[src/rtl/uart_pkg.sv]
// Shared UART definitions: receiver states, parity types, limits.
package uart_pkg;

  typedef enum logic [2:0] {
    IDLE,
    START,
    DATA,
    PARITY,
    STOP
  } rx_state_e;

  localparam logic EVEN = 1'b0;
  localparam logic ODD  = 1'b1;

  localparam int PRESCALE_MIN = 4;

  function automatic logic maj3(
    input logic a,
    input logic b,
    input logic c
  );
    return (a & b) | (a & c) | (b & c);
  endfunction

endpackage

[src/rtl/uart_rx_sampler.sv]
// Per-bit edge counter and mid-bit sampling for the UART receiver.
// UART_RX_MAJORITY_VOTE_EN: 2-of-3 vote around the bit centre.
module uart_rx_sampler
  import uart_pkg::*;
#(
  parameter int PRESCALE = 8
) (
  input  logic clk_i,
  input  logic rst_i,
  input  logic rx_s_i,
  input  logic run_i,
  output logic sampled_bit,
  output logic decide,
  output logic bit_end
);

  localparam int PS = (PRESCALE < PRESCALE_MIN) ? PRESCALE_MIN : PRESCALE;
  localparam int H  = PS / 2;
  localparam int CW = $clog2(PS);

  localparam logic [CW-1:0] LAST  = CW'(PS - 1);
  localparam logic [CW-1:0] MID   = CW'(H);
  localparam logic [CW-1:0] DEC   = CW'(H + 1);

  logic [CW-1:0] edge_cnt_q, edge_cnt_d;

  always_comb begin
    edge_cnt_d = '0;
    if (run_i && edge_cnt_q != LAST)
      edge_cnt_d = edge_cnt_q + CW'(1);
  end

  always_ff @(posedge clk_i or posedge rst_i) begin
    if (rst_i) edge_cnt_q <= '0;
    else       edge_cnt_q <= edge_cnt_d;
  end

  assign decide  = (edge_cnt_q == DEC);
  assign bit_end = (edge_cnt_q == LAST);

`ifdef UART_RX_MAJORITY_VOTE_EN
  localparam logic [CW-1:0] PRE = CW'(H - 1);

  logic s_pre_q, s_mid_q;

  always_ff @(posedge clk_i or posedge rst_i) begin
    if (rst_i) begin
      s_pre_q <= 1'b1;
      s_mid_q <= 1'b1;
    end else begin
      if (edge_cnt_q == PRE) s_pre_q <= rx_s_i;
      if (edge_cnt_q == MID) s_mid_q <= rx_s_i;
    end
  end

  // Third vote is the live line value in the decision cycle itself.
  assign sampled_bit = maj3(s_pre_q, s_mid_q, rx_s_i);
`else
  logic s_mid_q;

  always_ff @(posedge clk_i or posedge rst_i) begin
    if (rst_i)                  s_mid_q <= 1'b1;
    else if (edge_cnt_q == MID) s_mid_q <= rx_s_i;
  end

  assign sampled_bit = s_mid_q;
`endif

endmodule

[src/rtl/uart_rx.sv]
// Oversampling UART receiver: start, 2**DATAWIDTH data bits, opt parity, stop.
// Build with UART_RX_MAJORITY_VOTE_EN for majority-voted bit sampling.
module uart_rx
  import uart_pkg::*;
#(
  parameter int DATAWIDTH = 3,
  parameter int PRESCALE  = 8
) (
  input  logic                    CLK,
  input  logic                    RST_ASYN,
  input  logic                    RX_IN,
  input  logic                    PAR_EN,
  input  logic                    PAR_TYP,
  output logic [2**DATAWIDTH-1:0] P_DATA,
  output logic                    Data_Valid,
  output logic                    PAR_ERR,
  output logic                    STP_ERR,
  output logic                    busy
);

  localparam int N = 2**DATAWIDTH;
  localparam logic [DATAWIDTH-1:0] LAST_BIT = DATAWIDTH'(N - 1);

  rx_state_e state_q, state_d;

  logic rx_meta_q, rx_s_q;
  logic [DATAWIDTH-1:0] bit_cnt_q, bit_cnt_d;
  logic [N-1:0] shift_q, shift_d;
  logic [N-1:0] p_data_q, p_data_d;
  logic par_en_q, par_en_d;
  logic par_typ_q, par_typ_d;
  logic par_bad_q, par_bad_d;
  logic dv_q, dv_d;
  logic perr_q, perr_d;
  logic serr_q, serr_d;

  logic run, sampled_bit, decide, bit_end;

  always_ff @(posedge CLK or posedge RST_ASYN) begin
    if (RST_ASYN) begin
      rx_meta_q <= 1'b1;
      rx_s_q    <= 1'b1;
    end else begin
      rx_meta_q <= RX_IN;
      rx_s_q    <= rx_meta_q;
    end
  end

  assign run = (state_d != IDLE);

  uart_rx_sampler #(
    .PRESCALE(PRESCALE)
  ) u_sampler (
    .clk_i      (CLK),
    .rst_i      (RST_ASYN),
    .rx_s_i     (rx_s_q),
    .run_i      (run),
    .sampled_bit(sampled_bit),
    .decide     (decide),
    .bit_end    (bit_end)
  );

  always_comb begin
    state_d   = state_q;
    bit_cnt_d = bit_cnt_q;
    shift_d   = shift_q;
    p_data_d  = p_data_q;
    par_en_d  = par_en_q;
    par_typ_d = par_typ_q;
    par_bad_d = par_bad_q;
    dv_d      = 1'b0;
    perr_d    = 1'b0;
    serr_d    = 1'b0;

    unique case (state_q)
      IDLE: begin
        if (!rx_s_q) begin
          state_d   = START;
          par_en_d  = PAR_EN;
          par_typ_d = PAR_TYP;
          bit_cnt_d = '0;
          par_bad_d = 1'b0;
        end
      end
      START: begin
        if (decide && sampled_bit) state_d = IDLE;
        else if (bit_end)          state_d = DATA;
      end
      DATA: begin
        if (decide) shift_d[bit_cnt_q] = sampled_bit;
        if (bit_end) begin
          if (bit_cnt_q == LAST_BIT) begin
            bit_cnt_d = '0;
            state_d   = par_en_q ? PARITY : STOP;
          end else begin
            bit_cnt_d = bit_cnt_q + DATAWIDTH'(1);
          end
        end
      end
      PARITY: begin
        if (decide)
          par_bad_d = sampled_bit ^ (^shift_q) ^ (par_typ_q == ODD);
        if (bit_end) state_d = STOP;
      end
      STOP: begin
        // Leave mid stop bit so a back-to-back start edge is not missed.
        if (decide) begin
          state_d = IDLE;
          serr_d  = !sampled_bit;
          perr_d  = par_bad_q;
          if (sampled_bit && !par_bad_q) begin
            p_data_d = shift_q;
            dv_d     = 1'b1;
          end
        end
      end
      default: state_d = IDLE;
    endcase
  end

  always_ff @(posedge CLK or posedge RST_ASYN) begin
    if (RST_ASYN) begin
      state_q   <= IDLE;
      bit_cnt_q <= '0;
      shift_q   <= '0;
      p_data_q  <= '0;
      par_en_q  <= 1'b0;
      par_typ_q <= EVEN;
      par_bad_q <= 1'b0;
      dv_q      <= 1'b0;
      perr_q    <= 1'b0;
      serr_q    <= 1'b0;
    end else begin
      state_q   <= state_d;
      bit_cnt_q <= bit_cnt_d;
      shift_q   <= shift_d;
      p_data_q  <= p_data_d;
      par_en_q  <= par_en_d;
      par_typ_q <= par_typ_d;
      par_bad_q <= par_bad_d;
      dv_q      <= dv_d;
      perr_q    <= perr_d;
      serr_q    <= serr_d;
    end
  end

  assign P_DATA     = p_data_q;
  assign Data_Valid = dv_q;
  assign PAR_ERR    = perr_q;
  assign STP_ERR    = serr_q;
  assign busy       = (state_q != IDLE);

endmodule
[config.mk]
export PLATFORM = ihp-sg13g2
export DESIGN_NAME = uart_rx
export DESIGN_NICKNAME = d
export VERILOG_FILES = /design/src/rtl/uart_pkg.sv /design/src/rtl/uart_rx_sampler.sv /design/src/rtl/uart_rx.sv
export SDC_FILE = /design/constraint.sdc
export NUM_CORES = 1
export LEC_CHECK = 0
export BUFFER_PORTS_ARGS = -buffer_cell sg13g2_buf_2
export CORE_MARGIN = 35
export CORE_UTILIZATION = 57
export DETAILED_ROUTE_END_ITERATION = 16
export GPL_TIMING_DRIVEN = 0
export PLACE_DENSITY = 0.8
export RECOVER_POWER = 25
export SETUP_SLACK_MARGIN = 0.3
export SYNTH_ARGS = -nofsm -noshare
export SYNTH_HDL_FRONTEND = slang
export SYNTH_SLANG_ARGS = --single-unit
export TNS_END_PERCENT = 50
[constraint.sdc]
create_clock -name CLK -period 1.4 [get_ports CLK]
set_input_delay 0.21 -clock CLK [delete_from_list [all_inputs] [get_ports CLK]]
set_output_delay 0.21 -clock CLK [all_outputs]
set_load 0.05 [all_outputs]
# Yosys cells after proc, flatten, opt, wreduce, memory -nomap -nowiden
# Cells that the tools add are included.
[op_classes] add_sub_neg=2 magnitude_cmp=2 n_eq_ne=12 n_mux=27 n_bitwise=3 reduce_logical=17
[ops] operator="$mux 3" n=12
[ops] operator="$eq 3x3->1 const B" n=5
[ops] operator="$pmux 3 s5" n=1
[ops] operator="$mux 1" n=10
[ops] operator="$reduce_and 3->1" n=3
[ops] operator="$bwmux 8" n=1
[ops] operator="$reduce_xor 8->1" n=1
[ops] operator="$add 3x1->3 const B" n=2
[ops] operator="$eq 3x2->1 const B" n=2
[ops] operator="$ne 2x2->1 const B" n=3
[ops] operator="$pmux 3 s2" n=1
[ops] operator="$reduce_bool 3->1" n=2
[ops] operator="$logic_and 1x1->1" n=4
[ops] operator="$lt 3x4->1 const B" n=1
[ops] operator="$reduce_and 2->1" n=2
[ops] operator="$reduce_bool 2->1" n=2
[ops] operator="$demux 1 s3" n=1
[ops] operator="$eq 3x1->1 const B" n=1
[ops] operator="$ge 3x1->1 const B" n=1
[ops] operator="$logic_not 3->1" n=1
[ops] operator="$ne 3x3->1 const B" n=1
[ops] operator="$logic_not 1->1" n=2
[ops] operator="$pmux 1 s2" n=1
[ops] operator="$xor 1x1->1" n=2
[ops] operator="$not 1->1" n=1
[totals] register_bits=34 input_bits=5

# Depth between registers and ports, before layout
# Gate-level depths: netlist of run 1.
[logic_depth] ltp_word=7 mapped_depth=6 depth_no_buf=5

# Hierarchy
# From an unflattened synthesis of run 1, not the netlist that was laid out.
[hier_totals] cells_unflattened=145 hier_area_um2=2886.7
[modules_own_cells] module="uart_rx" instances=1 cells_each=126 area_per_inst_um2=2541.9 seq_area_each_um2=1469.7
[modules_own_cells] module="uart_rx_sampler" instances=1 cells_each=19 area_per_inst_um2=344.7 seq_area_each_um2=196.0

# Worst setup path after synthesis of run 1
# OpenSTA, ideal clock, no wires.
[synth_path] path_type="reg2reg" start="reg u_sampler.edge_cnt_q[0]" end="reg p_data_q[0], in the netlist P_DATA[0]" t_arrival_ns=0.880 required_ns=1.277 slack_ns=0.396 path_stages_with_launch=6 cell_sequence="dfrbpq_1 > nand2_2 > or2_2 > nor4_2 > buf_8 > mux2_1"
[synth_between] elab_chain_len=2
[synth_lines] element="start: declaration" line_no="uart_rx_sampler.sv:25" rtl="logic [CW-1:0] edge_cnt_q, edge_cnt_d;"
[synth_lines] element="start signal: assignment" line_no="uart_rx_sampler.sv:35" rtl="else edge_cnt_q <= edge_cnt_d;"
[synth_lines] element="$eq 3x3->1" line_no="uart_rx_sampler.sv:38" rtl="assign decide = (edge_cnt_q == DEC);"
[synth_lines] element="$reduce_and 3->1 (no source line)"
[synth_lines] element="end signal: assignment" line_no="uart_rx.sv:137" rtl="p_data_q <= p_data_d;"
[synth_lines] element="end: declaration" line_no="uart_rx.sv:29" rtl="logic [N-1:0] p_data_q, p_data_d;"
# Every way passes these cells.
# A chain may end at the register's enable or synchronous reset.

# Worst setup path in the final report of run 1
[layout_path] start="reg state_q[0]" end="reg u_sampler.edge_cnt_q[0]"
[layout_between] elab_chain_len=6 word_cells_on_any_way=16 cone_classes="eq/ne: 4; mux: 9; reduce/logical: 3"
[layout_lines] element="start: declaration" line_no="uart_rx.sv:24" rtl="rx_state_e state_q, state_d;"
[layout_lines] element="start signal: assignment" line_no="uart_rx.sv:134" rtl="state_q <= state_d;"
[layout_lines] element="$mux 3 (on tied branches)" line_no="uart_rx.sv:92, uart_rx.sv:87"
[layout_lines] element="$mux 3 (on tied branches)" line_no="uart_rx.sv:91, uart_rx.sv:86"
[layout_lines] element="$pmux 3 s5 (*)" line_no="uart_rx.sv:75" rtl="unique case (state_q)"
[layout_lines] element="$reduce_bool 3->1 (*)" line_no="uart_rx.sv:49" rtl="assign run = (state_d != IDLE);"
[layout_lines] element="$logic_and 1x1->1 (*)" line_no="uart_rx_sampler.sv:29" rtl="if (run_i && edge_cnt_q != LAST)"
[layout_lines] element="$mux 3 (*)" line_no="uart_rx_sampler.sv:29"
[layout_lines] element="via u_sampler.edge_cnt_d[0]" line_no="uart_rx_sampler.sv:25"
# The timed path passes the listed nets; every way through them passes the cells marked *.

==> results of run 1 <==
worst max-delay path: cells and delay by family (launching register included):
| kind | cells | cell delay (ns) |
|---|---|---|
| compound gates | 2 | 0.23 |
| flops | 1 | 0.22 |
| buf+inv | 2 | 0.26 |
| simple gates | 2 | 0.24 |
report_power, final:
part	switching, uW	internal, uW
Clock	229	248
Combinational	327	270
Sequential	112	1530
Total	667	2040
state kept, by name, indices dropped and copies added, names as in the netlist:
name	count
P_DATA	8
shift_q	8
bit_cnt_q	3
state_q	3
u_sampler.edge_cnt_q	3
Data_Valid	1
PAR_ERR	1
STP_ERR	1
par_bad_q	1
par_en_q	1
par_typ_q	1
rx_meta_q	1
rx_s_q	1
u_sampler.sampled_bit	1
per-layer routing:
layer | vias up | wire [um]
Metal1 | 627 | -
Metal2 | 555 | 2782
Metal3 | 52 | 2017
Metal4 | 0 | 330
Metal5 | - | 0
synth_stat cells:
library cell,number
a21oi_1,9
nand4_1,1
nor2b_2,2
nand2_2,1
nor3_2,2
nor2_1,7
nand2b_1,2
mux2_1,20
nand3b_1,2
nor4_2,1
nand2b_2,2
buf_2,1
o21ai_1,8
nor2b_1,2
xnor2_1,10
buf_1,1
nand2_1,12
nor3_1,4
nor4_1,1
xor2_1,1
inv_1,11
or2_1,1
nand3_1,4
dfrbpq_1,34
and3_1,1
buf_8,1
and2_1,2
a21o_1,3
or2_2,1
placed cells by master (no fill, tap or decap), types with 3 or more instances in the layout:
cell      Yosys  routed
inv_1        11      17
nor2_1        7       7
o21ai_1       8       8
nand2_2       1       3
nor3_1        4       4
a21o_1        3       3
nand3_1       4       4
buf_2         1      18
xnor2_1      10      10
buf_4         0       9
nand2_1      12      10
buf_1         1      21
dfrbpq_2      0       5
a21oi_1       9       9
dfrbpq_1     34      29
mux2_1       20      20
worst max path at each step:
stage / start / to / slack (ns) / depth (start not counted)
after global placement: RST_ASYN / bit_cnt_q[1] / 0.16 / 2
after global routing: u_sampler.edge_cnt_q[1] / u_sampler.edge_cnt_q[0] / 0.28 / 6
after CTS: state_q[0] / u_sampler.edge_cnt_q[0] / 0.30 / 6
final: state_q[0] / u_sampler.edge_cnt_q[0] / 0.34 / 6
after floorplan: RST_ASYN / Data_Valid / 0.39 / 1
after detailed placement: state_q[2] / P_DATA[2] / 0.07 / 6
cells by family after synthesis:
kind of cell | synth area share, %
XOR/XNOR | 5.422
buffers and inverters | 3.389
flip-flops | 56.56
AND/OR/NAND/NOR | 15.77
multiplexers | 12.32
AO/OA/AOI/OAI | 6.531
cell type report:
cell class | instances | area [um2]
buffer | 3 | 39.92
clock buffer | 9 | 130.6
clock inverter | 6 | 32.66
fill | 218 | 1408
inverter | 11 | 59.88
multi-input combinational | 99 | 1198
sequential | 34 | 1675
timing repair buffer | 38 | 323.0
stage by stage:
| step | worst slack, ns | cell area (um2) | std cells | utilization, % | power [uW] |
|---|---|---|---|---|---|
| floorplan | 0.3925 | 2945 | 147 | - | 2021 |
| global placement | 0.1617 | 3090 | 163 | 63.50 | 2109 |
| detailed placement | 0.06701 | 3148 | 171 | 64.69 | 2157 |
| CTS | 0.3024 | 3362 | 191 | 69.09 | 2664 |
| global route | 0.2790 | 3458 | 200 | 71.07 | 2826 |
| finish | 0.3356 | 3458 | 200 | 71.07 | 2712 |
timing repair:
item,in CTS,in global routing
setup buffers,5,9
pin swaps,3,3
cloned,0,0
setup endpoints to repair,12,20
resized for setup,6,6
==> flow_summary.ini, run 1 <==
[power_and_ir_drop]
vdd_drop_max_v = 0.007421
static-leakage-power_uw = 0.1092
power.density_mw_per_mm2 = 784.2

[min_path]
hold_end = rx_meta_q
hp-class = in2reg
hold_depth = 2
min_from = RX_IN

[setup_path]
r2r_start = state_q[0]
critPathArrivalTime_ns = 1.16
path_cells = buf_1 -> buf_2 -> nand4_1 -> nand3_1 -> a21o_1 -> a21oi_1
r2r_slack_ns = 0.34
cp.required_ns = 1.50
worst_setup_path_end_kind = flop
criticalPathCategory = reg2reg
rr_worst_depth = 6
crit_fanout = 8
reg2reg_to = u_sampler.edge_cnt_q[0]
critPathMaxStageDelay_ns = 0.22
startpoint_type = flop
worst_path_max_delay_cell = dfrbpq_1

[clocking]
cts-root-buf = buf_4
path_clk_slew_ns = 0.04
cts_tree = done
cts_buffers = 9
ctsHoldBuffers = 0
cts_max_level = 3
clock_latency_ns = 0.22
clock-sinks = 34
clockBufferDepth = 2

[global_routing]
antenna_found_initial = 0
grt_overflow = 0
globalRoutemetal4Util_pct = 0.02244
grt_util_metal3_pct = 4.939
grt_busiest_layer = Metal2
use_metal2_pct = 9.538
grt_pass1_vias = 1149
grt_pass1_wl_um = 7668
grt_usage_pct = 3.499
grt_max_degree = 9

[yosys]
ys_types = 29
avgSynthCellArea_um2 = 20.03
postSynthNetCount = 152
ys_seq_area_share_pct = 56.56
synth_top_area_share_pct = 56.56
netlist_area_mm2 = 0.002945
synth_area_leaders = dfrbpq_1 (57%), mux2_1 (12%), xnor2_1 (4.9%)
yosysWarnings = 1
ys_ff_latch = 34
post-synth-top-area-cell = dfrbpq_1
synthCells = 147

[floorplanning]
tap_cells = 0
pin_count = 17
dieWidth_um = 141.9
die_h_um = 141.9
core_area_mm2 = 0.004866
num_rows = 18
die_area_mm2 = 0.02013
initial_utilization_pct = 60.51

[finish]
drive_gt1_share_pct = 23.00
diodes = 0
area_growth_syn_to_layout_pct = 17.44
nNetsFinal = 201

[sta]
rsz0062_at_grt = yes
final_hold_viol_count = 0
finalCritPeriodShare_pct = 76.03
finalSetupViolations = 0
fmax_mhz = 939.5
timing_worst_slew_pin_value_ns = 0.2427
finalSetupTns_ns = 0
hold_ws_ns = 0.09143
finClkSkew_ns = 0.004118
drv_fanout = 0
period_minus_slack_ns = 1.064
finalMaxSlewViolations = 0
slew_headroom_pct = 90.32

[routing]
drtIter0Drc = 66
antenna_left = 0
num_vias = 1234
first_pass_iters = 4
avgRoutedWirePerCell_um = 25.65
wl_um = 5129
drc = 0
vias_per_cell = 6.170

[place]
dp_hpwl_um = 3597
port_buffers = 16
gp_congestion = 0.4823

[run_status]
status = complete, no violations

[flow_run]
max_cap_violations = 0
Power figures use the tool's default switching activity.
==> run 2, diff against run 1 <==
ABC_AREA = 1   (was not set)
CORE_UTILIZATION = 52   (was 57)
PLACE_DENSITY = 0.77   (was 0.8)
clock period = 0.94 ns   (was 1.4 ns; I/O delays follow)
==> flow_summary.ini, run 2 <==
[run_status]
status = finished with violations
violations = setup timing

[finish]
utilization_pct = 75.98
drive_gt1_share_pct = 44.53
layout_common_cells = buf_1 (28), nand2_2 (19), dfrbpq_1 (18), inv_1 (17)
diodes = 0
nNetsFinal = 247
mostFrequentLayoutCell = buf_1
area_growth_syn_to_layout_pct = 38.67

[place]
dp_slack_ns = -0.4039
dp_hpwl_um = 3536
port_buffers = 16
gp_congestion = 0.4778

[clocking]
clockBufferDepth = 2
cts_max_level = 3
clock_latency_ns = 0.22
clock-sinks = 34
cts_tree = done
path_clk_slew_ns = 0.04
cts-root-buf = buf_4
cts_buffers = 9

[yosys]
netlist_area_mm2 = 0.002947
synth_area_leaders = dfrbpq_1 (57%), nand2_1 (7.9%), mux2_1 (4.9%)
synthCells = 173
ys_seq_area_share_pct = 56.53
ys_ff_latch = 34
avgSynthCellArea_um2 = 17.03
synth_top_area_share_pct = 56.53
yosysWarnings = 1
synth.most_common_cell = dfrbpq_1
ys_types = 22
ys.flop_type = dfrbpq_1
postSynthNetCount = 178
post-synth-top-area-cell = dfrbpq_1
synth_commonest_cells = dfrbpq_1 (34), nand2_1 (32), nor2_1 (16)

[sta]
timing_worst_slew_pin_value_ns = 0.2147
period_minus_slack_ns = 1.079
fmax_mhz = 927.2
finalCritPeriodShare_pct = 114.7
finClkSkew_ns = 0.005902
finalSetupTns_ns = -1.970
finalMaxSlewViolations = 0
finalSetupViolations = 24
slew_headroom_pct = 91.44
drv_fanout = 0
fin_ws_ns = -0.1386
final_hold_viol_count = 0
rsz0062_at_grt = yes

[routing]
num_vias = 1442
wl_um = 6056
avgRoutedWirePerCell_um = 24.52
antenna_left = 0
vias_per_cell = 5.838
drt-metal2-wl_um = 3522
drtIter0Drc = 75
top_layer_used = Metal4
first_pass_iters = 4
metal3_length_um = 2190
dr_wl_metal4_um = 343
drc = 0

[floorplanning]
tap_cells = 0
initial_utilization_pct = 54.79
die_area_mm2 = 0.02110
dieWidth_um = 145.3
core_area_mm2 = 0.005378
num_rows = 19
pin_count = 17
die_h_um = 145.3

[power_and_ir_drop]
power_uw = 4610
power.density_mw_per_mm2 = 1128
static-leakage-power_uw = 0.1188
vdd_drop_max_v = 0.01244

[setup_path]
worst_path_max_delay_cell = dfrbpq_2
crit_buf_inv = 3
worst_setup_path_end_kind = flop
startpoint = state_q[2]
cp.required_ns = 1.04
critPathArrivalTime_ns = 1.18
crit_fanout = 3
path_depth = 6
r2r_start = state_q[2]
path_cells = buf_1 -> nand3_1 -> nor3_2 -> buf_8 -> buf_8 -> mux2_1
startpoint_type = flop
path_common_cell = buf_8
critPathTopFamily = simple AND/OR/NAND/NOR gates
critPathMaxStageDelay_ns = 0.21
criticalPathCategory = reg2reg
rr_worst_depth = 6

[global_routing]
antenna_found_initial = 0
grt_pass1_vias = 1345
grt_max_degree = 9
grt_pass1_wl_um = 8784
grt_overflow = 0
grt_usage_pct = 3.736

[min_path]
hold_depth = 3
min_from = PAR_EN
hp-class = in2reg

[flow_run]
max_cap_violations = 0
[run 2: cell count changes in the layout (fill, tap and decap cells not counted), moves of 6 or more]
cell      change
nand2_2      +16
buf_8        +13
nor2_2       +13
mux2_1       -12
dfrbpq_1     -11
dfrbpq_2     +11
a21oi_1       -8
buf_1         +7
nand3_1       +7
nand2_1       +6
[run 2: path summary, 6_finish.rpt]
| path | endpoint | slack (ns) |
|---|---|---|
| setup / recovery | P_DATA[6] | -0.14 |
| hold / removal | par_en_q | 0.08 |
| setup reg to reg | P_DATA[6] | -0.14 |
| hold reg to reg | rx_s_q | 0.20 |
| max in group asynchronous | P_DATA[7] | 0.35 |
| min in group asynchronous | shift_q[5] | 0.38 |
[run 2: cell families after synthesis]
family                 synth area share [%]
flip-flops                            56.53
buffers and inverters                 5.357
AND/OR/NAND/NOR                       24.14
multiplexers                          4.926
AO/OA/AOI/OAI                         5.110
XOR/XNOR                              3.941
[run 2: metal layers]
metal	global-route usage, %	vias to the layer above
Metal5	0	-
Metal4	0.1033	0
Metal3	5.217	59
Metal2	10.17	654
Metal1	-	729
[run 2: tightest hold or removal path, delay by kind of cell]
kind                   cells  cell delay [ns]
AND/OR/NAND/NOR            1             0.04
AO/OA/AOI/OAI              1             0.04
buffers and inverters      1             0.06
[run 2: power by group]
part / internal (uW) / switching, uW
Sequential: 2320 / 142
Clock: 381 / 351
Combinational: 667 / 751
Total: 3360 / 1250
[run 2: per-stage QoR]
stage / instances / hold slack [ns] / cell area (um2)
finish: 247 / 0.08030 / 4086
global route: 247 / 0.07428 / 4086
CTS: 229 / 0.01103 / 3827
detailed placement: 196 / 0.1842 / 3153
global placement: 189 / 0.1851 / 3103
floorplan: 173 / 0.1836 / 2957
[run 2: final cells by class]
type / instances / area [um2]
buffer: 2 / 47.17
inverter: 21 / 157.9
timing repair buffer: 58 / 756.6
fill: 213 / 1292
sequential: 34 / 1695
clock inverter: 6 / 32.66
multi-input combinational: 116 / 1259
clock buffer: 10 / 137.9
[run 2: what timing repair did]
item	in CTS	in global routing
hold buffers	0	1
pin swaps	12	24
endpoints found under the setup margin	44	60
setup buffers	17	17
hold endpoints to repair	0	1
resized for setup	64	31
==> run 3, diff against run 2 <==
RECOVER_POWER = not set   (was 25)
==> flow_summary.ini, run 3 (same netlist as run 2, synthesis figures left out) <==
[sta]
finClkSkew_ns = 0.007907
final_hold_viol_count = 0
fmax_mhz = 926.6
timing_worst_slew_pin_value_ns = 0.2147
fin_ws_ns = -0.1393
finalCritPeriodShare_pct = 114.8
slew_headroom_pct = 91.44
drv_fanout = 0
hold_ws_ns = 0.08029
rsz0062_at_grt = yes
finalSetupTns_ns = -1.993
finalMaxSlewViolations = 0
finalSetupViolations = 25
period_minus_slack_ns = 1.079

[setup_path]
worst_setup_path_end_kind = flop
criticalPathCategory = reg2reg
path_cells = buf_1 -> nand3_1 -> nor3_2 -> buf_8 -> buf_8 -> mux2_1
r2r_start = state_q[2]
cp.required_ns = 1.04
startpoint_type = flop
crit_fanout = 3
critPathMaxStageDelay_ns = 0.21
worst_path_max_delay_cell = dfrbpq_2
path_common_cell = buf_8
startpoint = state_q[2]
critPathArrivalTime_ns = 1.18

[clocking]
clock-sinks = 34
cts-root-buf = buf_4
clock_latency_ns = 0.22
cts_tree = done
cts_max_level = 3
cts_buffers = 9
path_clk_slew_ns = 0.04
clockBufferDepth = 2

[routing]
wl_um = 6076
num_vias = 1441
vias_per_cell = 5.834
drc = 0
avgRoutedWirePerCell_um = 24.60
antenna_left = 0
first_pass_iters = 4
drtIter0Drc = 75

[finish]
mostFrequentLayoutCell = buf_1
layout_common_cells = buf_1 (28), nand2_2 (19), dfrbpq_1 (18)
drive_gt1_share_pct = 44.94
utilization_pct = 76.01
finalInstanceArea_mm2 = 0.004088
diodes = 0
area_growth_syn_to_layout_pct = 38.73
nNetsFinal = 247

[min_path]
min_from = PAR_EN
hp-class = in2reg

[global_routing]
grt_overflow = 0
grt_pass1_wl_um = 8784
grt_usage_pct = 3.736
grt_pass1_vias = 1345
grt_max_degree = 9
antenna_found_initial = 0

[place]
port_buffers = 16
dp_slack_ns = -0.4039
placed_area_mm2 = 0.003153
dp_hpwl_um = 3536
gp_congestion = 0.4778

[floorplanning]
pin_count = 17
tap_cells = 0
core_area_mm2 = 0.005378
num_rows = 19
dieWidth_um = 145.3
die_area_mm2 = 0.02110
initial_utilization_pct = 54.79
die_h_um = 145.3

[flow_run]
max_cap_violations = 0

[run_status]
status = finished with violations
violations = setup timing

[power_and_ir_drop]
static-leakage-power_uw = 0.1188
vdd_drop_max_v = 0.01244
power.density_mw_per_mm2 = 1129
==> run 3: power breakdown <==
part           total [uW]  switching [uW]  internal [uW]
clock                 740             358            381
sequential           2460             143           2320
combinational        1420             751            667
==> run 3: per-stage QoR <==
| step | std cells | power (uW) |
|---|---|---|
| 5_1_grt | 247 | 4807 |
| 3_5_place_dp | 196 | 3310 |
| 2_1_floorplan | 173 | 3111 |
| 3_3_place_gp | 189 | 3263 |
| 6_report | 247 | 4617 |
| 4_1_cts | 229 | 4326 |
==> run 3: worst paths after layout <==
path	endpoint	slack (ns)	cells past startpoint
worst max register to register	P_DATA[6]	-0.14	6
worst min register to register	rx_s_q	0.20	0
max in group asynchronous	P_DATA[7]	0.38	4
worst max-delay path	P_DATA[6]	-0.14	6
worst min-delay path	par_en_q	0.08	3
min in group asynchronous	par_bad_q	0.34	3
==> run 3: final cells by class <==
cell class | instances | area (um2)
sequential | 34 | 1695
timing repair buffer | 58 | 756.6
fill | 212 | 1290
clock buffer | 10 | 137.9
clock inverter | 6 | 32.66
multi-input combinational | 116 | 1259
buffer | 2 | 47.17
inverter | 21 | 159.7
==> run 3: worst max-delay path: cells and delay by family (launching register included) <==
| family | cells | cell delay [ns] |
|---|---|---|
| flip-flops | 1 | 0.21 |
| buffers and inverters | 3 | 0.27 |
| multiplexers | 1 | 0.16 |
| AND/OR/NAND/NOR | 2 | 0.31 |
==> run 3: what timing repair did <==
| item | in CTS | in global routing |
|---|---|---|
| pin swaps | 12 | 24 |
| setup buffers | 17 | 17 |
| setup endpoints to repair | 44 | 60 |
| endpoints found under the hold margin | 0 | 1 |
| cloned | 0 | 0 |
| gates resized for setup | 64 | 31 |
| hold buffers | 0 | 1 |
==> run 3: layer usage <==
metal / vias up / global-route usage, % / routed length (um)
Metal1: 730 / - / -
Metal2: 658 / 10.17 / 3619
Metal3: 53 / 5.217 / 2188
Metal4: 0 / 0.1033 / 267
Metal5: - / 0 / 0
